`config.mk`:
```
export PLATFORM = ihp-sg13g2
export DESIGN_NAME = ex_alu_stage_flat
export DESIGN_NICKNAME = d
export VERILOG_FILES = /design/src/rtl/ex_alu_stage_if.sv /design/src/rtl/ex_alu_stage.sv /design/src/flat_wrapper.sv
export SDC_FILE = /design/constraint.sdc
export NUM_CORES = 1
export LEC_CHECK = 0
export BUFFER_PORTS_ARGS = -buffer_cell sg13g2_buf_2
export CORE_MARGIN = 18
export CORE_UTILIZATION = 40
export CTS_CLUSTER_SIZE = 7
export DETAILED_ROUTE_END_ITERATION = 8
export GPL_TIMING_DRIVEN = 0
export PLACE_DENSITY_LB_ADDON = 0.3
export SLEW_MARGIN = 0
export SYNTH_ARGS = -nofsm -noshare
export SYNTH_HDL_FRONTEND = slang
export SYNTH_SLANG_ARGS = --single-unit
```
`constraint.sdc`:
```
create_clock -name clk -period 5.6 [get_ports clk]
set_input_delay 1.12 -clock clk [delete_from_list [all_inputs] [get_ports clk]]
set_output_delay 1.12 -clock clk [all_outputs]
set_load 0.005 [all_outputs]
```
`src/rtl/ex_alu_stage_if.sv`:
```
// EX-stage bus: the ID/EX slot presented to the ALU stage and the EX/MEM slot it returns.
interface ex_alu_stage_if #(
  parameter int XLEN = 32
);
  logic            valid_in;
  logic [2:0]      operation;
  logic [XLEN-1:0] rs1_data;
  logic [XLEN-1:0] rs2_data;
  logic [XLEN-1:0] imm;
  logic            alusrc;
  logic [1:0]      fwd_a;
  logic [1:0]      fwd_b;
  logic [XLEN-1:0] wb_data;
  logic [4:0]      rd;
  logic            regwrite;
  logic            memread;
  logic            memwrite;
  logic            stall;
  logic            flush;

  logic            valid_out;
  logic [XLEN-1:0] alu_result;
  logic [XLEN-1:0] store_data;
  logic            zero;
  logic [4:0]      rd_out;
  logic            regwrite_out;
  logic            memread_out;
  logic            memwrite_out;

  modport master (
    output valid_in, operation, rs1_data, rs2_data, imm, alusrc, fwd_a, fwd_b,
           wb_data, rd, regwrite, memread, memwrite, stall, flush,
    input  valid_out, alu_result, store_data, zero, rd_out, regwrite_out,
           memread_out, memwrite_out
  );

  modport slave (
    input  valid_in, operation, rs1_data, rs2_data, imm, alusrc, fwd_a, fwd_b,
           wb_data, rd, regwrite, memread, memwrite, stall, flush,
    output valid_out, alu_result, store_data, zero, rd_out, regwrite_out,
           memread_out, memwrite_out
  );
endinterface

```
`src/rtl/ex_alu_stage.sv`:
```
// Pipeline EX stage: operand forwarding, ALU, and the EX/MEM register with stall/flush.
module ex_alu_stage #(
  parameter int XLEN = 32
) (
  input  logic         clk,
  input  logic         reset,
  ex_alu_stage_if.slave bus
);
  localparam logic [2:0] OP_ADD = 3'b000;
  localparam logic [2:0] OP_SUB = 3'b001;
  localparam logic [2:0] OP_AND = 3'b010;
  localparam logic [2:0] OP_OR  = 3'b011;
  localparam logic [2:0] OP_SLT = 3'b101;

  logic signed [XLEN-1:0] op_a_p0;
  logic signed [XLEN-1:0] rs2_fwd_p0;
  logic signed [XLEN-1:0] op_b_p0;
  logic signed [XLEN-1:0] result_p0;

  logic                   vld_p1;
  logic signed [XLEN-1:0] result_p1;
  logic signed [XLEN-1:0] store_p1;
  logic                   zero_p1;
  logic [4:0]             rd_p1;
  logic                   regwrite_p1;
  logic                   memread_p1;
  logic                   memwrite_p1;

  // Select 11 falls back to the register file, like 00.
  function automatic logic signed [XLEN-1:0] fwd_sel(
    input logic [1:0]             sel,
    input logic signed [XLEN-1:0] regfile,
    input logic signed [XLEN-1:0] wb,
    input logic signed [XLEN-1:0] own
  );
    logic signed [XLEN-1:0] v;
    case (sel)
      2'b01:   v = wb;
      2'b10:   v = own;
      default: v = regfile;
    endcase
    return v;
  endfunction

  // Undefined or unknown codes never match a case item and yield zero.
  function automatic logic signed [XLEN-1:0] alu_op(
    input logic [2:0]             op,
    input logic signed [XLEN-1:0] a,
    input logic signed [XLEN-1:0] b
  );
    logic signed [XLEN-1:0] r;
    r = '0;
    case (op)
      OP_ADD:  r = a + b;
      OP_SUB:  r = a - b;
      OP_AND:  r = a & b;
      OP_OR:   r = a | b;
      OP_SLT:  r = (a < b) ? {{(XLEN-1){1'b0}}, 1'b1} : '0;
      default: r = '0;
    endcase
    return r;
  endfunction

  // Stage p0: forwarding mux and ALU on the live ID/EX slot
  always_comb begin
    op_a_p0    = fwd_sel(bus.fwd_a, bus.rs1_data, bus.wb_data, result_p1);
    rs2_fwd_p0 = fwd_sel(bus.fwd_b, bus.rs2_data, bus.wb_data, result_p1);
    op_b_p0    = bus.alusrc ? bus.imm : rs2_fwd_p0;
    result_p0  = alu_op(bus.operation, op_a_p0, op_b_p0);
  end

  // Stage p1: EX/MEM register; flush beats stall, stall holds, idle slot becomes a bubble
  always_ff @(posedge clk or posedge reset) begin
    if (reset) begin
      vld_p1      <= 1'b0;
      result_p1   <= '0;
      store_p1    <= '0;
      zero_p1     <= 1'b0;
      rd_p1       <= '0;
      regwrite_p1 <= 1'b0;
      memread_p1  <= 1'b0;
      memwrite_p1 <= 1'b0;
    end else if (bus.flush || (!bus.stall && !bus.valid_in)) begin
      vld_p1      <= 1'b0;
      result_p1   <= '0;
      store_p1    <= '0;
      zero_p1     <= 1'b0;
      rd_p1       <= '0;
      regwrite_p1 <= 1'b0;
      memread_p1  <= 1'b0;
      memwrite_p1 <= 1'b0;
    end else if (!bus.stall) begin
      vld_p1      <= 1'b1;
      result_p1   <= result_p0;
      store_p1    <= rs2_fwd_p0;
      zero_p1     <= (result_p0 == '0);
      rd_p1       <= bus.rd;
      regwrite_p1 <= bus.regwrite;
      memread_p1  <= bus.memread;
      memwrite_p1 <= bus.memwrite;
    end
  end

  assign bus.valid_out    = vld_p1;
  assign bus.alu_result   = result_p1;
  assign bus.store_data   = store_p1;
  assign bus.zero         = zero_p1;
  assign bus.rd_out       = rd_p1;
  assign bus.regwrite_out = regwrite_p1;
  assign bus.memread_out  = memread_p1;
  assign bus.memwrite_out = memwrite_p1;
endmodule

```
`src/flat_wrapper.sv`:
```
// flat-port wrapper written by rule: the top's interface ports become plain ports
module ex_alu_stage_flat 
#(
  parameter int XLEN = 32
)
  (clk, reset, bus_valid_in, bus_operation, bus_rs1_data, bus_rs2_data, bus_imm, bus_alusrc, bus_fwd_a, bus_fwd_b, bus_wb_data, bus_rd, bus_regwrite, bus_memread, bus_memwrite, bus_stall, bus_flush, bus_valid_out, bus_alu_result, bus_store_data, bus_zero, bus_rd_out, bus_regwrite_out, bus_memread_out, bus_memwrite_out);
  ex_alu_stage_if #(.XLEN(XLEN)) bus_i ();
  input  logic clk;
  input  logic reset;
  input wire logic [$bits(bus_i.valid_in)-1:0] bus_valid_in;
  input wire logic [$bits(bus_i.operation)-1:0] bus_operation;
  input wire logic [$bits(bus_i.rs1_data)-1:0] bus_rs1_data;
  input wire logic [$bits(bus_i.rs2_data)-1:0] bus_rs2_data;
  input wire logic [$bits(bus_i.imm)-1:0] bus_imm;
  input wire logic [$bits(bus_i.alusrc)-1:0] bus_alusrc;
  input wire logic [$bits(bus_i.fwd_a)-1:0] bus_fwd_a;
  input wire logic [$bits(bus_i.fwd_b)-1:0] bus_fwd_b;
  input wire logic [$bits(bus_i.wb_data)-1:0] bus_wb_data;
  input wire logic [$bits(bus_i.rd)-1:0] bus_rd;
  input wire logic [$bits(bus_i.regwrite)-1:0] bus_regwrite;
  input wire logic [$bits(bus_i.memread)-1:0] bus_memread;
  input wire logic [$bits(bus_i.memwrite)-1:0] bus_memwrite;
  input wire logic [$bits(bus_i.stall)-1:0] bus_stall;
  input wire logic [$bits(bus_i.flush)-1:0] bus_flush;
  output wire logic [$bits(bus_i.valid_out)-1:0] bus_valid_out;
  output wire logic [$bits(bus_i.alu_result)-1:0] bus_alu_result;
  output wire logic [$bits(bus_i.store_data)-1:0] bus_store_data;
  output wire logic [$bits(bus_i.zero)-1:0] bus_zero;
  output wire logic [$bits(bus_i.rd_out)-1:0] bus_rd_out;
  output wire logic [$bits(bus_i.regwrite_out)-1:0] bus_regwrite_out;
  output wire logic [$bits(bus_i.memread_out)-1:0] bus_memread_out;
  output wire logic [$bits(bus_i.memwrite_out)-1:0] bus_memwrite_out;
  assign bus_i.valid_in = bus_valid_in;
  assign bus_i.operation = bus_operation;
  assign bus_i.rs1_data = bus_rs1_data;
  assign bus_i.rs2_data = bus_rs2_data;
  assign bus_i.imm = bus_imm;
  assign bus_i.alusrc = bus_alusrc;
  assign bus_i.fwd_a = bus_fwd_a;
  assign bus_i.fwd_b = bus_fwd_b;
  assign bus_i.wb_data = bus_wb_data;
  assign bus_i.rd = bus_rd;
  assign bus_i.regwrite = bus_regwrite;
  assign bus_i.memread = bus_memread;
  assign bus_i.memwrite = bus_memwrite;
  assign bus_i.stall = bus_stall;
  assign bus_i.flush = bus_flush;
  assign bus_valid_out = bus_i.valid_out;
  assign bus_alu_result = bus_i.alu_result;
  assign bus_store_data = bus_i.store_data;
  assign bus_zero = bus_i.zero;
  assign bus_rd_out = bus_i.rd_out;
  assign bus_regwrite_out = bus_i.regwrite_out;
  assign bus_memread_out = bus_i.memread_out;
  assign bus_memwrite_out = bus_i.memwrite_out;
  ex_alu_stage #(.XLEN(XLEN)) u_core (.clk(clk), .reset(reset), .bus(bus_i));
endmodule
```
======== Yosys cells after proc, flatten, opt, wreduce, memory -nomap -nowiden ========
Cells that the tools add are included.
cells by class
  magnitude comparators ................... 1
  muxes and demuxes ....................... 21
  bitwise gates (word level) .............. 2
  eq/ne operators ......................... 9
  $add $sub $neg .......................... 2
  reductions and logical operators ........ 6
operator list
  operator                                                                 count
  32-bit 2-to-1 mux                                                        5
  32-bit one-hot mux with 5 select lines                                   1
  32-bit one-hot mux with 2 select lines                                   2
  32-bit adder                                                             1
  32-bit AND                                                               1
  32-bit zero test                                                         1
  32-bit < comparator                                                      1
  32-bit bitwise OR                                                        1
  32-bit subtractor                                                        1
  1-bit 2-to-1 mux                                                         11
  5-bit 2-to-1 mux                                                         2
  3-bit by 2-bit == test with 1-bit output, second input constant          2
  2-bit by 1-bit == test with 1-bit output, second input constant          2
  2-bit == test, second input constant                                     2
  3-bit by 1-bit == test with 1-bit output, second input constant          1
  3-bit == test, second input constant                                     1
  3-bit zero test                                                          1
  1-bit zero test                                                          2
  2-bit by 1-bit inequality test with 1-bit output, second input constant  1
  1-bit logical AND                                                        1
  1-bit logical OR                                                         1
word-level totals
  word-level logic and storage cells ...... 49
  bits in registers ....................... 74
  bits of input ports ..................... 149

======== Logic depth before layout (Yosys ltp) ========
Gate-level depths: netlist of run 1.
  depth after elaboration ................. 9
  mapped depth ............................ 28
  mapped depth without buffers ............ 17

======== Worst setup path after synthesis of run 1 ========
OpenSTA, ideal clock, no wires.
  path type ............................... input to register
  start point ............................. input port bus_fwd_a[1]
  end point ............................... register u_core.zero_p1 (netlist: u_core.bus.zero)
  required time ........................... 5.473 ns
  setup time .............................. 0.127 ns
  arrival time ............................ 4.097 ns
  stages on the path ...................... 27
  setup slack ............................. 1.376 ns
  cells stage by stage .................... buf_8 -> buf_16 -> mux2_1 -> mux2_1 -> buf_2 -> or3_1 -> buf_1 -> and2_1 -> buf_1 -> or3_1 -> o21ai_1 -> buf_2 -> nand4_1 -> a221oi_1 -> buf_4 -> o21ai_1 -> buf_2 -> or3_1 -> buf_4 -> a221oi_1 -> buf_2 -> or3_1 -> nand4_1 -> a221oi_1 -> nand4_1 -> or4_1 -> o21ai_1
between the ends
  cells in the longest elaborated chain, start to end .. 8
RTL lines
  item                                                                              RTL line            text
  start: declaration                                                                flat_wrapper.sv:16  input wire logic [$bits(bus_i.fwd_a)-1:0] bus_fwd_a;
  2-bit == test / 2-bit by 1-bit == test with 1-bit output (equally long branches)  ex_alu_stage.sv:37  case (sel)
  32-bit one-hot mux with 2 select lines *                                          ex_alu_stage.sv:37
  32-bit < comparator                                                               ex_alu_stage.sv:58  OP_SLT: r = (a < b) ? {{(XLEN-1){1'b0}}, 1'b1} : '0;
  1-bit 2-to-1 mux                                                                  ex_alu_stage.sv:58
  32-bit one-hot mux with 5 select lines *                                          ex_alu_stage.sv:53  case (op)
  32-bit zero test *                                                                ex_alu_stage.sv:96  zero_p1 <= (result_p0 == '0);
  1-bit 2-to-1 mux *                                                                ex_alu_stage.sv:92  end else if (!bus.stall) begin
  1-bit 2-to-1 mux *                                                                ex_alu_stage.sv:83  end else if (bus.flush || (!bus.stall && !bus.valid_in)) begin
  end signal: assignment                                                            ex_alu_stage.sv:96
  end: declaration                                                                  ex_alu_stage.sv:23  logic zero_p1;
Every way passes the cells marked *; elsewhere a longest branch is shown, timed or not. The select of a mux whose other input is x is not followed.
A chain may end at the register's enable or synchronous reset.

======== Final worst setup path of run 1 ========
  start point ............................. input port bus_fwd_b[1]
  end point ............................... register u_core.zero_p1 (netlist: u_core.bus.zero)
between the ends
  cells in the longest elaborated chain, start to end .. 9
RTL lines
  item                                                                              RTL line            text
  start: declaration                                                                flat_wrapper.sv:17  input wire logic [$bits(bus_i.fwd_b)-1:0] bus_fwd_b;
  2-bit == test / 2-bit by 1-bit == test with 1-bit output (equally long branches)  ex_alu_stage.sv:37
  32-bit one-hot mux with 2 select lines *                                          ex_alu_stage.sv:37
  32-bit 2-to-1 mux *                                                               ex_alu_stage.sv:68  op_b_p0 = bus.alusrc ? bus.imm : rs2_fwd_p0;
  32-bit < comparator                                                               ex_alu_stage.sv:58
  1-bit 2-to-1 mux                                                                  ex_alu_stage.sv:58
  32-bit one-hot mux with 5 select lines *                                          ex_alu_stage.sv:53
  32-bit zero test *                                                                ex_alu_stage.sv:96
  1-bit 2-to-1 mux *                                                                ex_alu_stage.sv:92
  1-bit 2-to-1 mux *                                                                ex_alu_stage.sv:83
Marks and branches as above.

==> flow_metrics.tcl, run 1 <==
set metrics [dict create \
    dieHeight_um 256 \
    drc 0 \
    ir_worst_vdd_v 0.00289 \
    muxShareOfSynthArea_pct 13.4 \
    metal2Wirelength_um 30100 \
    wl_per_cell_um 34.0 \
    preCtsSetupSlack_ns -0.376 \
    grt_use_total_pct 12.8 \
    drv_cap 0 \
    r2r_slack_ns 1.65 \
    status "complete, but fails checks" \
    synthXorXnorAreaFrac_pct 2.93 \
    io_buffers 214 \
    critical_path_arrival_ns 5.54 \
    routed-wl-metal3_um 30000 \
    critPathKind "in -> reg" \
    synth_top_area_share_pct 18.8 \
    r2r_cells 25 \
    cp.depth 28 \
    ctsHoldBuffers 0 \
    worst_slack_ns 0.227 \
    ys_ff_latch 74 \
    finClkSkew_ns 0.00637 \
    syn_nets 1750 \
    cellPowerDensity_nw_per_um2 97.8 \
    clock_path_buffers 2 \
    synth_comb_area_leader "simple AND/OR/NAND/NOR gates" \
    internal_power_uw 1530 \
    cp_common_cell "buf_2" \
    worstHoldPathCells 2 \
    clk_latency_ns 0.30 \
    post-dp-hpwl_um 56100 \
    cts_tree "built" \
    p_sw_share_pct 31.2 \
    gp_congestion 0.585 \
    most-common-layout-cells "buf_2, buf_1, o21ai_1" \
    synthToLayoutAreaGrowth_pct 17.8 \
    drtIter0Drc 1052 \
    drive_gt1_share_pct 15.9 \
    yosys.area_share.simple_pct 30.1 \
    p_leak_uw 1.65 \
    power_frac_comb_pct 37.6 \
    yosysTopAreaCell "dfrbpq_1" \
    fin_crit_ns 5.37 \
    synth_cell_types 34 \
    crit_path_top_delay_cell "nor4_2" \
    grt_max_degree 17 \
    wl_um 65700 \
    viasPerCell 6.89 \
    power_frac_seq_pct 34.0 \
    n_tap_cell 0 \
    core_area_um2 47300 \
    syn_area_um2 19300 \
    synth_area_per_cell_um2 12.1 \
    cts.sink_count 74 \
    drtPass1Iterations 5 \
    utilization_pct 48.1 \
    antenna_found_initial 0 \
    fmax_ghz 0.186 \
    layout_commonest_cell "buf_2" \
    wl_metal4_um 5500 \
    clkSlewWorstSetupHoldPaths_ns 0.03 \
    cp-start-kind "input pin" \
    ios 223 \
    cts_htree_levels 4 \
    cts_root_buf "buf_8" \
    grt_pass1_vias 12500 \
    num_rows 57 \
    slew_viol_final 0 \
    grt_first_pass_wirelength_um 95100 \
    path_delay_family "buffers and inverters" \
    die_x_um 256 \
    p_clk_share_pct 28.4 \
    overflow 0 \
    initial_core_util_pct 40.9 \
    synth_compound_area_share_pct 22.4 \
    endpoint_kind "flop" \
    hold_viol 0 \
    maxSlewHeadroom_pct 80.0 \
    p_sw_uw 693 \
    fin_crit_sh_pct 95.9 \
    max_slew.worst_pin.slew_ns 0.501 \
    setup_violations 0 \
    num_vias 13300 \
    rsz0062_at_grt "false" \
    ys_seq_area_share_pct 18.8 \
    ant_nets 0 \
    synth_cells 1601 \
    antenna_cells 0 \
    critPathMaxStageDelay_ns 0.30 \
    violations "max-fanout violations" \
    cts_made_buffers 17 \
    worstHoldPathType "reg -> reg" \
    drv_fanout 1 \
    yosys_most_used_dff "dfrbpq_1" \
    crit_fanout 8 \
    dieArea_um2 65400 \
    ys_top_cells_by_area "dfrbpq_1, mux2_1, o21ai_1" \
    ys_warn_count 1 \
    nNetsFinal 2076 \
    cp_num_buf_inv 11 \
    worstPathRequired_ns 5.77 \
]
[per-layer routing]
layer   part of all wire (%)  GRT usage (%)  vias to the layer above
Metal1                     -              -                     6262
Metal2                    46           30.3                     6317
Metal3                    46           20.9                      716
Metal4                   8.4           1.32                       12
Metal5                  0.11              0                        -
[worst register-to-register path, delay by kind of cell, from the launching register on]
family | cells | stage delay [ns]
compound gates | 8 | 1.20
simple gates | 6 | 1.02
buf+inv | 8 | 0.95
mux | 2 | 0.32
flops | 1 | 0.26
xor+xnor | 1 | 0.07
[layout make-up]
| type | count | area, um2 |
|---|---|---|
| Buffer | 194 | 2030 |
| Clock buffer | 17 | 749 |
| Clock inverter | 6 | 32.7 |
| Fill cell | 2983 | 24500 |
| Inverter | 65 | 354 |
| Multi-Input combinational cell | 1268 | 13300 |
| Sequential cell | 74 | 3630 |
| Timing Repair Buffer | 307 | 2630 |
[state kept, by name, summed over array words and instances (netlist names)]
register and cells:
u_core.bus.alu_result 32, u_core.bus.store_data 32, u_core.bus.rd_out 5, u_core.bus.memread_out 1, u_core.bus.memwrite_out 1, u_core.bus.regwrite_out 1
u_core.bus.valid_out 1, u_core.bus.zero 1
[power by group through the flow]
stage	logic [uW]	clock network [uW]	registers [uW]
2_1_floorplan	569	0	759
3_3_place_gp	776	0	763
3_5_place_dp	812	0	760
4_1_cts	817	632	754
5_1_grt	903	654	756
6_report	836	632	755
[metrics by stage]
step	TNS [ns]	hold slack (ns)	cells	instance area (um2)	total power (uW)
after detailed placement	-0.785	0.277	1903	21900	1570
after global routing	0	0.300	1931	22700	2310
after global placement	0	0.273	1815	21300	1540
after CTS	0	0.286	1928	22700	2200
after floorplan	0	0.270	1601	19300	1330
final	0	0.288	1931	22700	2220
[final timing paths]
kind                                              to                startpoint
setup / recovery                     u_core.bus.zero              bus_fwd_b[1]
hold / removal              u_core.bus.store_data[1]  u_core.bus.store_data[1]
setup reg to reg                     u_core.bus.zero  u_core.bus.alu_result[0]
hold reg to reg             u_core.bus.store_data[1]  u_core.bus.store_data[1]
max in group asynchronous  u_core.bus.alu_result[19]                     reset
min in group asynchronous  u_core.bus.alu_result[14]                     reset
[cell usage after synthesis, types with 15 or more instances]
library cell / instances
o21ai_1: 198
nand2_1: 160
mux2_1: 143
buf_1: 137
nor2_1: 128
nand2b_1: 102
a21oi_1: 95
dfrbpq_1: 74
inv_1: 65
and2_1: 60
a221oi_1: 51
a22oi_1: 47
nor3_1: 37
a21o_1: 33
nand3_1: 29
or2_1: 28
buf_2: 24
xnor2_1: 24
nor4_1: 23
nand4_1: 22
or3_1: 19
buf_4: 15
xor2_1: 15
[cells by family after synthesis]
family | after synthesis
simple gates | 662
compound gates | 424
buf+inv | 259
mux | 143
flops | 74
xor+xnor | 39
[repair_timing]
item	CTS	global route
pin swaps	1	1
setup buffers	2	3
gates resized for setup	1	6
setup endpoints to repair	2	3
gates cloned	0	0
No activity file was read; power rests on OpenSTA's default activity.
==> inputs of run 2 (changes only) <==
CTS_BUF_LIST = sg13g2_buf_16   (was not set)
clock period = 6.4 ns   (was 5.6 ns; I/O delays follow)
==> flow_metrics.tcl, run 2 (synthesis results as in run 1) <==
set metrics [dict create \
    die_x_um 256 \
    cts_setup_buffers 0 \
    cts_made_buffers 17 \
    cts_htree_levels 4 \
    most-common-layout-cells "buf_2, buf_1, o21ai_1" \
    finClkSkew_ns 0.0126 \
    cts.sink_count 74 \
    fin_crit_ns 6.04 \
    drive_gt1_share_pct 15.5 \
    antenna_cells 0 \
    initial_core_util_pct 40.9 \
    drv_fanout 1 \
    setup_violations 0 \
    num_vias 13300 \
    drtPass1Iterations 5 \
    ios 223 \
    clock_path_buffers 2 \
    drc 0 \
    slew_viol_final 0 \
    min-delay-start "u_core.bus.store_data[1]" \
    cp-start-kind "input pin" \
    wl_per_cell_um 34.1 \
    r2r_cells 25 \
    gp_congestion 0.585 \
    power_uw 1950 \
    clkSlewWorstSetupHoldPaths_ns 0.02 \
    overflow 0 \
    fmax_ghz 0.166 \
    r2r_end "u_core.bus.alu_result[0]" \
    grt_first_pass_wirelength_um 95100 \
    grt_use_total_pct 12.8 \
    cts_tree "built" \
    nNetsFinal 2071 \
    critical_path_arrival_ns 6.12 \
    min_to "u_core.bus.store_data[1]" \
    num_rows 57 \
    synthToLayoutAreaGrowth_pct 17.5 \
    worstPathRequired_ns 6.48 \
    status "complete, but fails checks" \
    grt_pass1_vias 12500 \
    dieHeight_um 256 \
    r2r-start "u_core.bus.alu_result[0]" \
    ant_nets 0 \
    placed_area_um2 21900 \
    cts_root_buf "buf_16" \
    ctsHoldBuffers 0 \
    hold_viol 0 \
    fin_crit_sh_pct 94.4 \
    crit_path_top_delay_cell "a221oi_1" \
    violations "max-fanout violations" \
    viasPerCell 6.90 \
    rsz0062_at_grt "false" \
    cellPowerDensity_nw_per_um2 85.9 \
    post-dp-hpwl_um 56100 \
    antenna_found_initial 0 \
    clk_latency_ns 0.22 \
    maxSlewHeadroom_pct 80.0 \
    drtIter0Drc 993 \
    core_area_um2 47300 \
    instances_no_fill 1926 \
    layout_commonest_cell "buf_2" \
    io_buffers 214 \
    critPathKind "in -> reg" \
    hold_slack_ns 0.286 \
    timing.critical_path.from "bus_fwd_a[1]" \
    max_slew.worst_pin.slew_ns 0.502 \
    p_leak_uw 1.65 \
    worstHoldPathCells 2 \
    dieArea_um2 65400 \
    n_tap_cell 0 \
    final_area_um2 22700 \
    wl_um 65600 \
    grt_max_degree 17 \
    setup_tns_ns 0 \
    ctsResizeCount 0 \
    drv_cap 0 \
    r2r_slack_ns 2.31 \
    crit_fanout 8 \
    ir_worst_vdd_v 0.00252 \
    worstHoldPathType "reg -> reg" \
    critPathMaxStageDelay_ns 0.34 \
    endpoint_kind "flop" \
    dp_cells 1903 \
]
run 2: layout make-up:
class / count / area [um2]
buffer: 194 / 2030
clock buffer: 17 / 771
clock inverter: 6 / 32.7
fill: 2986 / 24600
inverter: 65 / 354
multi-input combinational: 1268 / 13300
sequential: 74 / 3630
timing repair buffer: 302 / 2580
run 2: stage by stage:
step | util (%) | setup slack [ns]
floorplan | - | 2.02
global placement | 45.0 | 1.23
detailed placement | 46.3 | 0.264
CTS | 48.0 | 0.449
global route | 48.0 | 0.143
finish | 48.0 | 0.359
run 2: critical path, delay by kind of cell:
family                 cells  cell delay, ns
AND/OR/NAND/NOR            9            1.70
multiplexers               2            0.35
buffers and inverters     12            1.91
AO/OA/AOI/OAI              5            0.86
run 2: worst max path at each step:
| stage | endpoint | slack [ns] | depth (start not counted) |
|---|---|---|---|
| final | u_core.bus.zero | 0.36 | 28 |
| after global routing | u_core.bus.zero | 0.14 | 31 |
| after CTS | u_core.bus.alu_result[0] | 0.45 | 29 |
| after detailed placement | u_core.bus.alu_result[0] | 0.26 | 29 |
| after global placement | u_core.bus.zero | 1.23 | 26 |
| after floorplan | u_core.bus.zero | 2.02 | 27 |
run 2: layer usage:
layer | share of wire (%) | wire [um] | GRT usage, % | vias up
Metal3 | 45 | 29800 | 20.8 | 723
Metal4 | 8.4 | 5540 | 1.37 | 17
Metal1 | - | - | - | 6247
Metal2 | 46 | 30100 | 30.2 | 6295
Metal5 | 0.21 | 140 | 0 | -
run 2: power breakdown:
group | internal, uW | total, uW | switching (uW)
Combinational | 309 | 728 | 419
Sequential | 651 | 661 | 10.5
Clock | 386 | 561 | 174
